**src/rtl/vga_fetch_arbiter.sv**
```systemverilog
// rtl/vga_fetch_arbiter.sv - single-port SRAM slot arbiter: display fetch, host write FIFO, 1bpp pixel shifter
module vga_fetch_arbiter #(
    parameter int FIFO_DEPTH = 4,
    parameter int ADDR_W     = 16
) (
    input  logic              clk,
    input  logic              rst_n,
    input  logic [8:0]        row,
    input  logic [9:0]        col,
    input  logic              wr_valid,
    input  logic [ADDR_W-1:0] wr_addr,
    input  logic [7:0]        wr_data,
    output logic              wr_ready,
    output logic              mem_re,
    output logic              mem_we,
    output logic [ADDR_W-1:0] mem_addr,
    output logic [7:0]        mem_wdata,
    input  logic [7:0]        mem_rdata,
    output logic              pixel,
    output logic              pixel_valid
);

    localparam int PTR_W = $clog2(FIFO_DEPTH);
    localparam int CNT_W = PTR_W + 1;

    logic [ADDR_W-1:0] fifo_addr [FIFO_DEPTH];
    logic [7:0]        fifo_data [FIFO_DEPTH];
    logic [PTR_W-1:0]  wr_ptr;
    logic [PTR_W-1:0]  rd_ptr;
    logic [CNT_W-1:0]  count;
    logic              full;
    logic              empty;
    logic              push;
    logic              pop;

    logic              active;
    logic              fetch_mid;
    logic              fetch_eol;
    logic              fetch;
    logic [8:0]        next_line;
    logic [8:0]        fetch_line;
    logic [6:0]        fetch_word;
    logic [9:0]        col_plus2;
    logic [ADDR_W-1:0] line_ext;
    logic [ADDR_W-1:0] fetch_addr;
    logic [6:0]        shift;

    assign full     = (count == CNT_W'(FIFO_DEPTH));
    assign empty    = (count == '0);
    assign wr_ready = !full;
    assign push     = wr_valid && !full;

    assign active    = (col < 10'd640) && (row < 9'd480);
    assign next_line = (row == 9'd524) ? 9'd0 : row + 9'd1;
    assign col_plus2 = col + 10'd2;

    // Mid-line fetch two columns ahead of the word boundary; col 798 prefetches word 0 of the next line
    assign fetch_mid = (col[2:0] == 3'd6) && (col < 10'd632) && (row < 9'd480);
    assign fetch_eol = (col == 10'd798) && (next_line < 9'd480);
    assign fetch     = fetch_mid || fetch_eol;
    assign pop       = !fetch && !empty;

    assign fetch_line = fetch_eol ? next_line : row;
    assign fetch_word = fetch_eol ? 7'd0 : col_plus2[9:3];
    assign line_ext   = ADDR_W'(fetch_line);
    assign fetch_addr = (line_ext << 6) + (line_ext << 4) + ADDR_W'(fetch_word);

    always_ff @(posedge clk) begin
        if (push) begin
            fifo_addr[wr_ptr] <= wr_addr;
            fifo_data[wr_ptr] <= wr_data;
        end
    end

    always_ff @(posedge clk or negedge rst_n) begin
        if (!rst_n) begin
            wr_ptr <= '0;
            rd_ptr <= '0;
            count  <= '0;
        end else begin
            if (push) begin
                wr_ptr <= wr_ptr + 1'b1;
            end
            if (pop) begin
                rd_ptr <= rd_ptr + 1'b1;
            end
            case ({push, pop})
                2'b10:   count <= count + 1'b1;
                2'b01:   count <= count - 1'b1;
                default: count <= count;
            endcase
        end
    end

    always_ff @(posedge clk or negedge rst_n) begin
        if (!rst_n) begin
            mem_re    <= 1'b0;
            mem_we    <= 1'b0;
            mem_addr  <= '0;
            mem_wdata <= '0;
        end else begin
            mem_re <= fetch;
            mem_we <= pop;
            if (fetch) begin
                mem_addr <= fetch_addr;
            end else if (pop) begin
                mem_addr  <= fifo_addr[rd_ptr];
                mem_wdata <= fifo_data[rd_ptr];
            end
        end
    end

    // Read data lands in the col[2:0]==0 cycle, so the word loads exactly on its first pixel
    always_ff @(posedge clk or negedge rst_n) begin
        if (!rst_n) begin
            pixel       <= 1'b0;
            pixel_valid <= 1'b0;
            shift       <= '0;
        end else begin
            pixel_valid <= active;
            if (!active) begin
                pixel <= 1'b0;
            end else if (col[2:0] == 3'd0) begin
                pixel <= mem_rdata[7];
                shift <= mem_rdata[6:0];
            end else begin
                pixel <= shift[6];
                shift <= {shift[5:0], 1'b0};
            end
        end
    end

endmodule

```
**config.mk**
```make
export PLATFORM = ihp-sg13g2
export DESIGN_NAME = vga_fetch_arbiter
export DESIGN_NICKNAME = d
export VERILOG_FILES = /design/src/rtl/vga_fetch_arbiter.sv
export SDC_FILE = /design/constraint.sdc
export NUM_CORES = 1
export LEC_CHECK = 0
export BUFFER_PORTS_ARGS = -buffer_cell sg13g2_buf_1
export CAP_MARGIN = 20
export CORE_MARGIN = 25
export CORE_UTILIZATION = 50
export CTS_CLUSTER_DIAMETER = 200
export DETAILED_ROUTE_END_ITERATION = 10
export HOLD_SLACK_MARGIN = 0.05
export PLACE_DENSITY = 0.82
export SYNTH_ARGS = -nofsm -noshare
export SYNTH_HDL_FRONTEND = slang
export SYNTH_SLANG_ARGS = --single-unit
```
**constraint.sdc**
```tcl
create_clock -name clk -period 4.96 [get_ports clk]
set_clock_uncertainty 0.2 [all_clocks]
set_input_delay 0.248 -clock clk [delete_from_list [all_inputs] [get_ports clk]]
set_output_delay 0.248 -clock clk [all_outputs]
set_load 0.05 [all_outputs]
```
==> impl_results.md <==
- Post-synthesis sequential area ratio: 47.3%
- Buf+Inv Stages, Crit Path: 3
- Die area: 0.0480 mm2
- Fin util: 63.1%
- First-pass DRT Iterations: 4
- Hold Path Class: reg -> reg
- Critical-path top delay cell: a221oi_1
- Worst rel slew slack: 64.4%
- GP Congestion: 0.529
- Layout cell share with drive strength beyond 1: 5.63%
- Setup repair bufs after CTS: 0
- CP required: 4.98 ns
- Crit path largest cell delay: 0.36 ns
- Area Growth Syn to Fin: 23.7%
- Leak: 781 nW
- Fin Setup TNS: 0 ns
- RSZ-0062 raised after global routing: false
- Root Driver: buf_8
- Cells after Synth: 746
- Post_cts resized: 0
- Synth warn: 1
- Status: complete, but fails checks
- Uppermost layer routed: Metal5
- Starting Density: 51.0%
- CTS HTree Levels: 5
- Synth Register Bits: 138
- Peak supply drop: 5470 uV
- Num tapcells: 0
- DR iter-0 viols: 389
- Crit-path max FO: 8
- Clock transition at the registers of the reported paths: 0.02 ns
- Max-slew violations: 0
- Nets: 1059
- Post-Synthesis Mean Instance Area: 19.2 um2
- Clock Sinks: 138
- First-pass GRT wire length: 43900 um
- Std cell rows: 44
- Dpl hpwl: 20400 um
- Final hold violations: 0
- Num CTS Buffers: 49
- Max Clock Freq: 347 MHz
- DIE WIDTH: 219 um
- Failing checks: fanout limit
- Design Power: 5.26 mW
- Initial antenna violation count: 0
- Ports: 83
- Top FF cell, synth: dfrbpq_1
- Total GRT Usage: 7.84%
- Power per cell area: 297 mW/mm2
- Vias in the first global route: 6570
- Metal4 wire length: 828 um
- Netlist Area Pre-Place: 0.0143 mm2
- Clock Latency Late Sink: 0.36 ns
- Most frequent cells in the layout: dfrbpq_1 (138), buf_1 (138), mux2_1 (120)
- Largest net degree at the start of global routing: 17
- Die height: 219 um
- CTS tree: done
- Vias post-DR: 6343
- Metal3 wire len: 12300 um
- Setup-failing EPs final: 0
- Max-fanout violation count: 1
- Gr ovfl total: 0
- Post-CTS Hold Buffers: 42
- Core area: 0.0280 mm2
- Wire length per cell: 27.9 um
- Setup Crit Path Kind: in -> reg
- Antenna diode count: 0
- Metal2 Wirelength: 15100 um
- Cells along the critical path: dlygate4sd3_1, buf_1, and4_1, nand4_1, buf_1, nor2_1, a21oi_2, o21ai_1, nand2_1, and2_1, a221oi_1, a21oi_2, nor4_2
- Drt total wl: 28300 um
- Crit. End Element: register
- Drc violations: 0
- WP data arrival: 2.90 ns
- Final period utilization: 58.1%
- Tmin final: 2.88 ns
- Critical Path Source Type: primary input
- Vias per Instance: 6.26
- # port buffers: 82
- Max-cap check violation count: 0
- Clock buffer depth: 3
- Worst-Margin Slew: 0.892 ns
- Post-route ant nets: 0
- Crit-path leading delay family: simple AND/OR/NAND/NOR gates
- Netlist cell types: 35
-- synth_stat cells (12+ instances only) --
library cell / count / share of area (%)
nand3_1: 28 / 1.8
nor3_1: 13 / 0.83
dfrbpq_1: 138 / 47
nor2_1: 37 / 1.9
nand2_1: 47 / 2.4
and2_1: 13 / 0.83
o21ai_1: 52 / 3.3
mux2_1: 120 / 15
a221oi_1: 14 / 1.4
buf_1: 51 / 2.6
mux4_1: 24 / 6.4
nor2b_1: 14 / 0.89
a21o_1: 13 / 1.2
inv_1: 13 / 0.50
a22oi_1: 12 / 0.91
a21oi_1: 52 / 3.3
xnor2_1: 26 / 2.6
-- registers in the layout, indices dropped and copies added (netlist names) --
register,flops
mem_wdata,8
mem_re,1
count,3
mem_addr,16
rd_ptr,2
wr_ptr,2
pixel_valid,1
fifo_addr,64
pixel,1
shift,7
mem_we,1
fifo_data,32
-- tightest hold or removal path, delay by kind of cell (launching register included) --
family	cells	cell delay, ns
AO/OA/AOI/OAI	1	0.04
AND/OR/NAND/NOR	1	0.03
flip-flops	1	0.17
-- area by class of cell --
type	count	area [um2]
Tie cell	96	697
Multi-Input combinational cell	527	6900
Inverter	13	70.8
Clock buffer	49	1500
Sequential cell	138	6760
Fill cell	1350	10300
Timing Repair Buffer	180	1690
Clock inverter	10	54.4
-- logic make-up (layout without fill, tap and decap cells) --
group | after synthesis | in the layout | share of synthesized area [%]
AND/OR/NAND/NOR | 207 | 207 | 13.2
AO/OA/AOI/OAI | 146 | 146 | 10.4
multiplexers | 144 | 144 | 21.6
flip-flops | 138 | 138 | 47.3
buffers and inverters | 80 | 252 | 4.36
XOR/XNOR | 30 | 30 | 3.05
other | 1 | 96 | 0.0508
-- routing by layer --
metal | global-route usage [%] | vias to the layer above
Metal2 | 19.9 | 2926
Metal1 | - | 3266
Metal5 | 0 | -
Metal3 | 12.2 | 149
Metal4 | 0.0275 | 2
-- power breakdown --
group          switching [mW]  internal [mW]  total [mW]
clock                   0.400          0.960        1.36
sequential              0.222           2.25        2.48
combinational           0.639          0.781        1.42
total                    1.26           4.00        5.26
-- metrics by stage --
step	setup WS [ns]	cells	cell area (um2)	hold slack [ns]
floorplan	2.62	841	15000	0.0605
finish	2.08	1013	17700	0.0809
detailed placement	1.95	912	15400	0.0755
global route	1.89	1013	17700	0.0969
CTS	2.15	1013	17700	0.0703
global placement	2.06	912	15400	0.0718
-- worst paths after layout --
check	from	end	slack, ns	depth (start not counted)
max	col[4]	mem_addr[14]	2.08	13
min	shift[4]	shift[4]	0.08	2
max reg2reg	count[0]	fifo_addr[0][10]	2.62	7
min reg2reg	shift[4]	shift[4]	0.08	2
max in group asynchronous	rst_n	mem_wdata[5]	3.38	5
min in group asynchronous	rst_n	pixel_valid	0.39	2
(Power assumes the default switching activity.)
